## config.mk

```make
export PLATFORM = ihp-sg13g2
export DESIGN_NAME = aes128_gf_mult
export DESIGN_NICKNAME = d
export VERILOG_FILES = /design/src/rtl/aes128_type_pkg.sv /design/src/rtl/aes128_gf_mult.sv
export SDC_FILE = /design/constraint.sdc
export NUM_CORES = 1
export LEC_CHECK = 0
export ABC_AREA = 1
export BUFFER_PORTS_ARGS = -buffer_cell sg13g2_buf_2
export CORE_AREA = 25 25 111 114
export CTS_CLUSTER_DIAMETER = 30
export DETAILED_ROUTE_END_ITERATION = 10
export DIE_AREA = 0 0 136 139
export GPL_TIMING_DRIVEN = 0
export MAX_ROUTING_LAYER = Metal4
export PLACE_DENSITY = 0.82
export SYNTH_ARGS = -nofsm -noshare
export SYNTH_HDL_FRONTEND = slang
export SYNTH_SLANG_ARGS = --single-unit
```

## constraint.sdc

```tcl
create_clock -name clk_i -period 1.2 [get_ports clk_i]
set_clock_uncertainty 0.2 [all_clocks]
set_input_delay 0.06 -clock clk_i [delete_from_list [all_inputs] [get_ports clk_i]]
set_output_delay 0.06 -clock clk_i [all_outputs]
set_load 0.01 [all_outputs]
```

## src/rtl/aes128_type_pkg.sv

```systemverilog
// Shared AES types and helpers: the reduction polynomial constant,
// the GF(2^8) multiplier state encoding and a reusable xtime function.
package aes128_type_pkg;

    // Low byte of x^8+x^4+x^3+x+1; the x^8 term is implied by the shift-out.
    localparam logic [7:0] AES_POLY = 8'h1B;

    typedef enum logic [1:0] {
        IDLE = 2'd0,
        CALC = 2'd1,
        DONE = 2'd2
    } gmul_state_e;

    // Multiply by x in GF(2^8): shift left, fold bit 7 back in with poly.
    function automatic logic [7:0] xtime(input logic [7:0] a, input logic [7:0] poly);
        return {a[6:0], 1'b0} ^ (a[7] ? poly : 8'h00);
    endfunction

endpackage

```

## src/rtl/aes128_gf_mult.sv

```systemverilog
// Sequential shift-and-add GF(2^8) multiplier, one bit of b per cycle.
// Optional build macro AES128_GMUL_EARLY_EXIT_EN: when defined, CALC stops
// as soon as the remaining multiplier bits are all zero; otherwise CALC
// always performs exactly eight iterations (constant latency of 10).
module aes128_gf_mult
    import aes128_type_pkg::*;
#(
    parameter logic [7:0] POLY = AES_POLY
) (
    input  logic       clk_i,
    input  logic       rst_i,
    input  logic [7:0] a_i,
    input  logic [7:0] b_i,
    input  logic       start_i,
    output logic [7:0] result_o,
    output logic       valid_o
);

    gmul_state_e state_q, state_d;
    logic [7:0]  a_q, a_d;
    logic [7:0]  b_q, b_d;
    logic [7:0]  p_q, p_d;
    logic [7:0]  result_q, result_d;
    logic        calc_exit;

`ifdef AES128_GMUL_EARLY_EXIT_EN
    // Nothing left to add once every remaining multiplier bit is zero.
    assign calc_exit = (b_q == 8'h00);
`else
    logic [2:0]  cnt_q, cnt_d;
    logic        last_q, last_d;

    // last_q is raised by the eighth iteration, so the following CALC cycle exits.
    assign calc_exit = last_q;
`endif

    // Next-state and datapath update; everything holds unless a state acts on it.
    always_comb begin
        state_d  = state_q;
        a_d      = a_q;
        b_d      = b_q;
        p_d      = p_q;
        result_d = result_q;
`ifndef AES128_GMUL_EARLY_EXIT_EN
        cnt_d    = cnt_q;
        last_d   = last_q;
`endif
        case (state_q)
            IDLE: begin
                if (start_i) begin
                    a_d     = a_i;
                    b_d     = b_i;
                    p_d     = 8'h00;
                    state_d = CALC;
`ifndef AES128_GMUL_EARLY_EXIT_EN
                    cnt_d   = 3'd0;
                    last_d  = 1'b0;
`endif
                end
            end
            CALC: begin
                if (calc_exit) begin
                    result_d = p_q;
                    state_d  = DONE;
                end else begin
                    if (b_q[0]) begin
                        p_d = p_q ^ a_q;
                    end
                    a_d = xtime(a_q, POLY);
                    b_d = {1'b0, b_q[7:1]};
`ifndef AES128_GMUL_EARLY_EXIT_EN
                    cnt_d  = cnt_q + 3'd1;
                    last_d = (cnt_q == 3'd7);
`endif
                end
            end
            DONE: begin
                // start_i is deliberately not looked at here; IDLE samples it next cycle.
                state_d = IDLE;
            end
            default: begin
                state_d = IDLE;
            end
        endcase
    end

    // State and datapath registers; reset aborts any operation in flight.
    always_ff @(posedge clk_i) begin
        if (rst_i) begin
            state_q  <= IDLE;
            a_q      <= 8'h00;
            b_q      <= 8'h00;
            p_q      <= 8'h00;
            result_q <= 8'h00;
`ifndef AES128_GMUL_EARLY_EXIT_EN
            cnt_q    <= 3'd0;
            last_q   <= 1'b0;
`endif
        end else begin
            state_q  <= state_d;
            a_q      <= a_d;
            b_q      <= b_d;
            p_q      <= p_d;
            result_q <= result_d;
`ifndef AES128_GMUL_EARLY_EXIT_EN
            cnt_q    <= cnt_d;
            last_q   <= last_d;
`endif
        end
    end

    assign result_o = result_q;
    assign valid_o  = (state_q == DONE);

endmodule

```

# ---- Word-level counts from Yosys, hierarchy flattened
# Index checks and enable logic that the tools add are counted.
dict set report totals {
  register_bits 38
  latchBits 0
  ramBits 0
  mem_bits_ro 0
  in_bits 19
  out_inout_bits 9
  wordCells 44
  memories 0
}
dict set report classes {
  add_sub_neg 1
  mul 0
  n_div 0
  order_cmp 0
  n_eq_ne 7
  shift 0
  n_mux 20
  n_bitwise 2
  reduce_logical 7
}
# cell count
set ops {}
lappend ops {{$mux 8} 7}
lappend ops {{$pmux 8 s2} 3}
lappend ops {{$ne 2x2->1 const B} 4}
lappend ops {{$xor 8x5->8} 1}
lappend ops {{$xor 8x8->8} 1}
lappend ops {{$mux 3} 2}
lappend ops {{$pmux 3 s2} 1}
lappend ops {{$reduce_and 2->1} 3}
lappend ops {{$mux 5} 1}
lappend ops {{$mux 2} 2}
lappend ops {{$pmux 2 s2} 1}
lappend ops {{$reduce_and 4->1} 1}
lappend ops {{$add 3x1->3 const B} 1}
lappend ops {{$eq 3x3->1 const B} 1}
lappend ops {{$reduce_and 3->1} 1}
lappend ops {{$eq 2x1->1 const B} 1}
lappend ops {{$eq 2x2->1 const B} 1}
lappend ops {{$logic_not 2->1} 1}
lappend ops {{$mux 1} 2}
lappend ops {{$pmux 1 s2} 1}
lappend ops {{$reduce_bool 2->1} 1}

# ---- Longest topological paths before layout
# Gate-level depths: netlist of the first run.
dict set report depth {
  ltp_word 4
  ltp_mapped 8
  depth_no_buf 7
}

# ---- Worst setup path before layout of the first run
# No wires, ideal clock.
dict set report synth_timing {
  path_kind {flip-flop to flip-flop}
  startpoint {register state_q[0]}
  endpoint {register result_q[5], in the netlist result_o[5]}
  setup_ns 0.123
  t_arrival_ns 0.725
  required_time_ns 0.877
  slack_ns 0.151
  path_stages_with_launch 8
  synth_period_minus_slack_ns 1.049
  path_cell_list {dfrbpq_1 inv_2 nor2_2 inv_4 nor2_2 buf_8 o21ai_1 a21oi_1}
}
dict set report synth_between {
  elab_chain_len 2
}
# element line_no
set synth_lines {}
lappend synth_lines {{start: declaration} aes128_gf_mult.sv:19} ;# gmul_state_e state_q, state_d;
lappend synth_lines {{start signal: assignment} aes128_gf_mult.sv:100} ;# state_q <= state_d;
lappend synth_lines {{$eq 2x1->1} aes128_gf_mult.sv:48} ;# case (state_q)
lappend synth_lines {{$reduce_and 2->1 (no source line)} n/a}
lappend synth_lines {{end signal: assignment} aes128_gf_mult.sv:104} ;# result_q <= result_d;
lappend synth_lines {{end: declaration} aes128_gf_mult.sv:23} ;# logic [7:0] result_q, result_d;
# Every way passes these cells.
# A chain may end at the register's enable or synchronous reset.

# ---- Final worst setup path of the first run
dict set report layout_timing {
  startpoint {register state_q[1]}
  endpoint {register result_q[5], in the netlist result_o[5]}
}
# The elaborated chain is that of the path after synthesis.

==> results of run 1 <==
stage by stage:
stage / power (mW) / hold slack (ns)
floorplan: 2.09 / -0.0873
detailed placement: 2.19 / 0.00988
CTS: 2.94 / 0.0692
global route: 3.14 / 0.102
global placement: 2.16 / 0.00519
finish: 3.04 / 0.0893
area by class of cell:
cell class	instances	area (sq um)	share of cell area [%]
buffer	13	325	5.83
tie	38	276	4.95
clock buffer	9	131	2.35
clock inverter	2	10.9	0.195
multi-input combinational	156	1480	26.6
timing repair buffer	93	1330	23.9
inverter	24	147	2.64
sequential	38	1870	33.5
flip-flops by register name, summed over array words and instances (netlist names):
register / count
a_q: 8
b_q: 8
calc_exit: 1
cnt_q: 3
p_q: 8
result_o: 8
state_q: 2
cell usage in the layout (no fill, tap or decap), drive strengths merged, types with 3 or more instances in the layout:
master        n
nor2b        24
nor2         20
dfrbpq       38
nand3        11
tiehi        38
o21ai        37
xnor2         3
inv          26
dlygate4sd3  21
a21oi        40
nand2        18
buf          94
where the power goes:
part / switching [mW] / total, mW / internal (mW)
Sequential: 0.0388 / 1.85 / 1.81
Combinational: 0.268 / 0.615 / 0.347
Clock: 0.295 / 0.575 / 0.280
how the worst max path moves through the flow:
stage | slack, ns | end | cells past startpoint
CTS | -0.02 | p_q[6] | 10
finish | -0.11 | result_o[5] | 9
global placement | 0.03 | result_o[6] | 7
global route | -0.16 | p_q[7] | 9
detailed placement | -0.58 | b_q[0] | 10
floorplan | 0.15 | result_o[5] | 7
per-layer routing:
layer,wire length [microns],up-vias,track usage (%)
Metal3,3530,107,8.54
Metal2,5070,980,16.2
Metal1,-,1037,-
Metal4,635,0,0.0955
Metal5,0,-,-
worst reg2reg max path, stage by stage (launching register included):
cell      delay (ns)
dfrbpq_2        0.20
buf_1           0.08
nor2_2          0.11
buf_2           0.13
inv_4           0.05
nor2_2          0.11
buf_8           0.11
buf_16          0.07
o21ai_1         0.06
a21oi_1         0.06
kinds of logic after synthesis:
| kind of cell | Yosys count |
|---|---|
| AO/OA/AOI/OAI | 78 |
| buffers and inverters | 38 |
| XOR/XNOR | 3 |
| flip-flops | 38 |
| other | 1 |
| AND/OR/NAND/NOR | 75 |
what timing repair did:
action / 4_1_cts / 5_1_grt
endpoints found under the setup margin: 34 / 34
setup buffers: 23 / 12
endpoints found under the hold margin: 24 / 0
hold buffers: 21 / 0
gates resized for setup: 64 / 21
pin swaps: 11 / 16
gates cloned: 0 / 0
==> results.json, run 1 <==
{
  "num-fill-cells": 298,
  "avgSynthCellArea_sq_um": 15.5,
  "synth_compound_area_share_pct": 19.7,
  "boundaryPins": 28,
  "fin_ws_ns": -0.106,
  "synth_cell_types": 20,
  "die-area_sq_um": 18900,
  "initial_utilization_pct": 48.6,
  "grt_pass1_vias": 1964,
  "place.gp.congestion": 0.587,
  "max_slew_margin_pct": 92.2,
  "dp_slack_ns": -0.577,
  "synth_top_area_share_pct": 51.6,
  "wl_per_cell_microns": 24.8,
  "crit_required_ns": 1.10,
  "grt_max_degree": 9,
  "utilization_pct": 75.0,
  "clock_path_buffers": 2,
  "drt-total-wl_microns": 9230,
  "r2r_cells": 9,
  "power.density_nw_per_um2": 545,
  "synth.largest_area_cell": "dfrbpq_1",
  "ys_seq_area_share_pct": 51.6,
  "ys_warn_count": 1,
  "drv_cap": 0,
  "antenna_cells": 0,
  "holdPathStages": 2,
  "path_cells": "buf_1 -> nor2_2 -> buf_2 -> inv_4 -> nor2_2 -> buf_8 -> buf_16 -> o21ai_1 -> a21oi_1",
  "tritoncts": "done",
  "postSynthCellCount": 233,
  "dpl.cell_count": 311,
  "finalCritPeriodShare_pct": 109,
  "drtAntennaViolNets": 0,
  "synth-main-ff-cell": "dfrbpq_1",
  "hold_end": "cnt_q[2]",
  "slowest_stage": "dfrbpq_2",
  "path_clk_slew_ns": 0.05,
  "place_area_sq_um": 4230,
  "crit_start": "state_q[1]",
  "die_w_microns": 136,
  "grtUsageTotal_pct": 8.31,
  "synth_comb_area_leader": "compound AO/OA/AOI/OAI gates",
  "first_iter_violations": 223,
  "critical-path-top-delay-family": "buffers and inverters",
  "die_h_microns": 139,
  "path_class": "reg2reg",
  "synth_area_sq_um": 3610,
  "setup_viol": 31,
  "crit_buf_inv": 5,
  "row_count": 23,
  "fin_nets": 392,
  "drc": 0,
  "min_period_ns": 1.31,
  "antenna_found_initial": 0,
  "synth_common_cells": "a21oi_1 (40), dfrbpq_1 (38), o21ai_1 (37)",
  "vias": 2124,
  "final_cells": 373,
  "port_buffers": 27,
  "synth_simple_gate_area_share_pct": 17.2,
  "muxShareOfSynthArea_pct": 0,
  "cp-end-kind": "flop",
  "cts_made_buffers": 9,
  "drive_above_1_share_pct": 26.8,
  "clk_latency_ns": 0.23,
  "dp_hpwl_microns": 5390,
  "first_pass_iters": 4,
  "worstPathArrival_ns": 1.20,
  "clockRootBuffer": "buf_4",
  "synthTopCellsByArea": "dfrbpq_1 (52%), a21oi_1 (10%), o21ai_1 (9.3%)",
  "vias_per_cell": 5.69,
  "finalHoldViolCount": 0,
  "path_common_cell": "nor2_2",
  "h-tree-depth": 3,
  "leakage_nw": 171,
  "worstReg2RegEnd": "result_o[5]",
  "slowest_delay_ns": 0.20,
  "clock-sinks": 38,
  "hp-class": "reg2reg",
  "startpoint_type": "flop",
  "violations": "negative setup slack",
  "design_area_sq_um": 5570,
  "area_growth_pct": 54.3,
  "setup_tns_ns": -1.54,
  "drv_fanout": 0,
  "core_area_sq_um": 7430,
  "crit_fanout": 8,
  "worst_slew_pin_slew_ns": 0.196,
  "synthXorXnorAreaFrac_pct": 1.21,
  "globalRoute.totalOverflow": 0,
  "grt_pass1_wl_microns": 12800,
  "r2r_start": "state_q[1]",
  "run_status": "finished with violations",
  "rrSetupSlack_ns": -0.11,
  "n_tap_cell": 0,
  "ys_ff_latch": 38,
  "fmaxAchievable_mhz": 766,
  "drv_slew": 0,
  "grt_setup_unrepaired": "true",
  "hp-start": "cnt_q[2]",
  "ir_worst_vdd_mv": 4.48,
  "yosysMostFrequentCell": "a21oi_1"
}
Note: power is estimated with default switching activity, not from simulation.
==> run 2, diff against run 1 <==
--- a/config.mk
+++ b/config.mk
@@ -6,14 +6,14 @@
 export NUM_CORES = 1
 export LEC_CHECK = 0
 export ABC_AREA = 1
-export BUFFER_PORTS_ARGS = -buffer_cell sg13g2_buf_2
+export BUFFER_PORTS_ARGS = -buffer_cell sg13g2_buf_4
 export CORE_AREA = 25 25 111 114
 export CTS_CLUSTER_DIAMETER = 30
 export DETAILED_ROUTE_END_ITERATION = 10
 export DIE_AREA = 0 0 136 139
 export GPL_TIMING_DRIVEN = 0
 export MAX_ROUTING_LAYER = Metal4
-export PLACE_DENSITY = 0.82
+export PLACE_DENSITY = 0.71
 export SYNTH_ARGS = -nofsm -noshare
 export SYNTH_HDL_FRONTEND = slang
 export SYNTH_SLANG_ARGS = --single-unit
==> run 2 against run 1 <==
Effect of this change:
- the flow still finishes with violations (negative setup slack)
- sequential share of layout area is essentially flat
- die area is the same
- register-to-register slack gained 0.05 ns
- global-route usage shrank 0.19 points
- final cell count shrank 1.3%
- utilization is essentially flat
- clock-buffer cell count is the same
- design area is essentially flat
- critical path depth is the same
- clock power shrank 1%
- first-iteration DRC count shrank 41%
==> results.json, run 2 (synthesis gave the netlist of run 1 again) <==
{
  "worst_slew_pin_slew_ns": 0.198,
  "slowest_delay_ns": 0.21,
  "first_pass_iters": 4,
  "vias": 1979,
  "wirelength_metal2_microns": 4680,
  "row_count": 23,
  "cts_made_buffers": 9,
  "first_iter_violations": 132,
  "finalCritPeriodShare_pct": 105,
  "die-area_sq_um": 18900,
  "clock_path_buffers": 2,
  "die_w_microns": 136,
  "path_class": "reg2reg",
  "hp-start": "start_i",
  "drc": 0,
  "max_slew_margin_pct": 92.1,
  "r2r_cells": 9,
  "worstReg2RegEnd": "b_q[2]",
  "core_area_sq_um": 7430,
  "drive_above_1_share_pct": 25.0,
  "hold_end": "state_q[0]",
  "n_tap_cell": 0,
  "ir_worst_vdd_mv": 5.95,
  "place.gp.congestion": 0.578,
  "drv_fanout": 0,
  "boundaryPins": 28,
  "globalRoute.totalOverflow": 0,
  "critical-path-top-delay-family": "buffers and inverters",
  "clk_latency_ns": 0.22,
  "grt_max_degree": 9,
  "drt-total-wl_microns": 8180,
  "crit_fanout": 8,
  "h-tree-depth": 3,
  "fin_ws_ns": -0.0540,
  "crit_buf_inv": 6,
  "leakage_nw": 173,
  "wl_metal4_microns": 287,
  "holdPathStages": 6,
  "setup_viol": 21,
  "run_status": "finished with violations",
  "worstPathArrival_ns": 1.16,
  "layout_commonest_cell": "tiehi",
  "port_buffers": 27,
  "antenna_cells": 0,
  "final_cell_mix": "tiehi (38), o21ai_1 (37), buf_4 (36), dfrbpq_1 (35), a21oi_1 (27)",
  "slowest_stage": "dfrbpq_2",
  "cp-end-kind": "flop",
  "power.density_nw_per_um2": 536,
  "wl_per_cell_microns": 22.2,
  "initial_utilization_pct": 48.6,
  "dp_hpwl_microns": 5160,
  "path_common_cell": "buf_16",
  "wl_metal3_microns": 3210,
  "vias_per_cell": 5.38,
  "tritoncts": "done",
  "finalHoldViolCount": 0,
  "grt_pass1_vias": 1923,
  "dpl.cell_count": 311,
  "final_cells": 368,
  "drv_slew": 0,
  "violations": "negative setup slack",
  "fmaxAchievable_mhz": 797,
  "path_clk_slew_ns": 0.04,
  "crit_required_ns": 1.10,
  "grtUsageTotal_pct": 8.12,
  "rrSetupSlack_ns": -0.05,
  "die_h_microns": 139,
  "r2r_start": "state_q[0]",
  "path_cells": "buf_1 -> nand3_1 -> nand2_2 -> buf_16 -> buf_16 -> buf_16 -> buf_16 -> buf_16 -> a21oi_2",
  "grt_pass1_wl_microns": 12200,
  "grt_setup_unrepaired": "true",
  "startpoint_type": "flop",
  "antenna_found_initial": 0,
  "finalPower_mw": 2.99,
  "clock-sinks": 38,
  "drv_cap": 0,
  "clockRootBuffer": "buf_4",
  "min_period_ns": 1.25,
  "drtAntennaViolNets": 0,
  "hp-class": "in2reg",
  "area_growth_pct": 54.4,
  "fin_nets": 387
}
==> run 2: cell types whose count changed in the layout (fill, tap and decap cells not counted), moves of 3 or more <==
cell     before  now
buf_1        27   24
buf_16       11    8
buf_2        33    6
buf_4        10   36
nor2b_1      21   24
nor2b_2       3    0
==> run 2: timing repair <==
| item | 4_1_cts | 5_1_grt |
|---|---|---|
| resized for setup | 50 | 25 |
| pin swaps | 10 | 11 |
| hold buffers | 21 | 0 |
| endpoints found under the hold margin | 24 | 0 |
| setup buffers | 27 | 7 |
| setup endpoints to repair | 34 | 34 |
==> run 2: worst register-to-register path, stage by stage, from the launching register on <==
cell,delay (ns)
dfrbpq_2,0.21
buf_1,0.08
nand3_1,0.13
nand2_2,0.09
buf_16,0.10
buf_16,0.07
buf_16,0.07
buf_16,0.07
buf_16,0.07
a21oi_2,0.05
==> run 2: cell type report <==
cell class,instances,area [sq um]
flip-flops and latches,38,1870
clock inverters,2,10.9
repair buffers,88,1370
inverters,24,151
fillers,301,1850
tie cells,38,276
multi-input cells,156,1460
clock buffers,9,131
plain buffers,13,310
==> run 2: stage by stage <==
step | area, sq um | worst slack [ns] | setup TNS, ns | util, % | hold slack [ns]
after floorplan | 3880 | 0.151 | 0 | - | -0.0873
after global placement | 4270 | 0.0261 | 0 | 57.5 | 0.00351
after detailed placement | 4370 | -0.617 | -11.38 | 58.9 | 0.00471
after CTS | 5380 | -0.0304 | -0.205 | 72.4 | 0.0523
after global routing | 5570 | -0.127 | -2.32 | 75.0 | 0.0496
final | 5570 | -0.0540 | -0.786 | 75.0 | 0.0506
==> run 2: worst max path at each step <==
stage / slack (ns) / cells after the start / endpoint / startpoint
5_1_grt: -0.13 / 10 / p_q[5] / state_q[0]
3_5_place_dp: -0.62 / 10 / b_q[2] / state_q[1]
6_report: -0.05 / 9 / b_q[2] / state_q[0]
4_1_cts: -0.03 / 10 / b_q[2] / state_q[1]
3_3_place_gp: 0.03 / 7 / result_o[5] / state_q[0]
2_1_floorplan: 0.15 / 7 / result_o[5] / state_q[0]
==> run 2: report_power, final <==
group,internal [mW],total [mW],switching [mW]
clock,0.280,0.568,0.288
combinational,0.330,0.576,0.246
sequential,1.81,1.84,0.0351
==> run 2: per-layer routing <==
metal | share of wire (%) | vias up | track usage, %
Metal5 | 0 | - | -
Metal4 | 3.5 | 0 | 0
Metal3 | 39 | 72 | 8.20
Metal2 | 57 | 881 | 16.1
Metal1 | - | 1026 | -
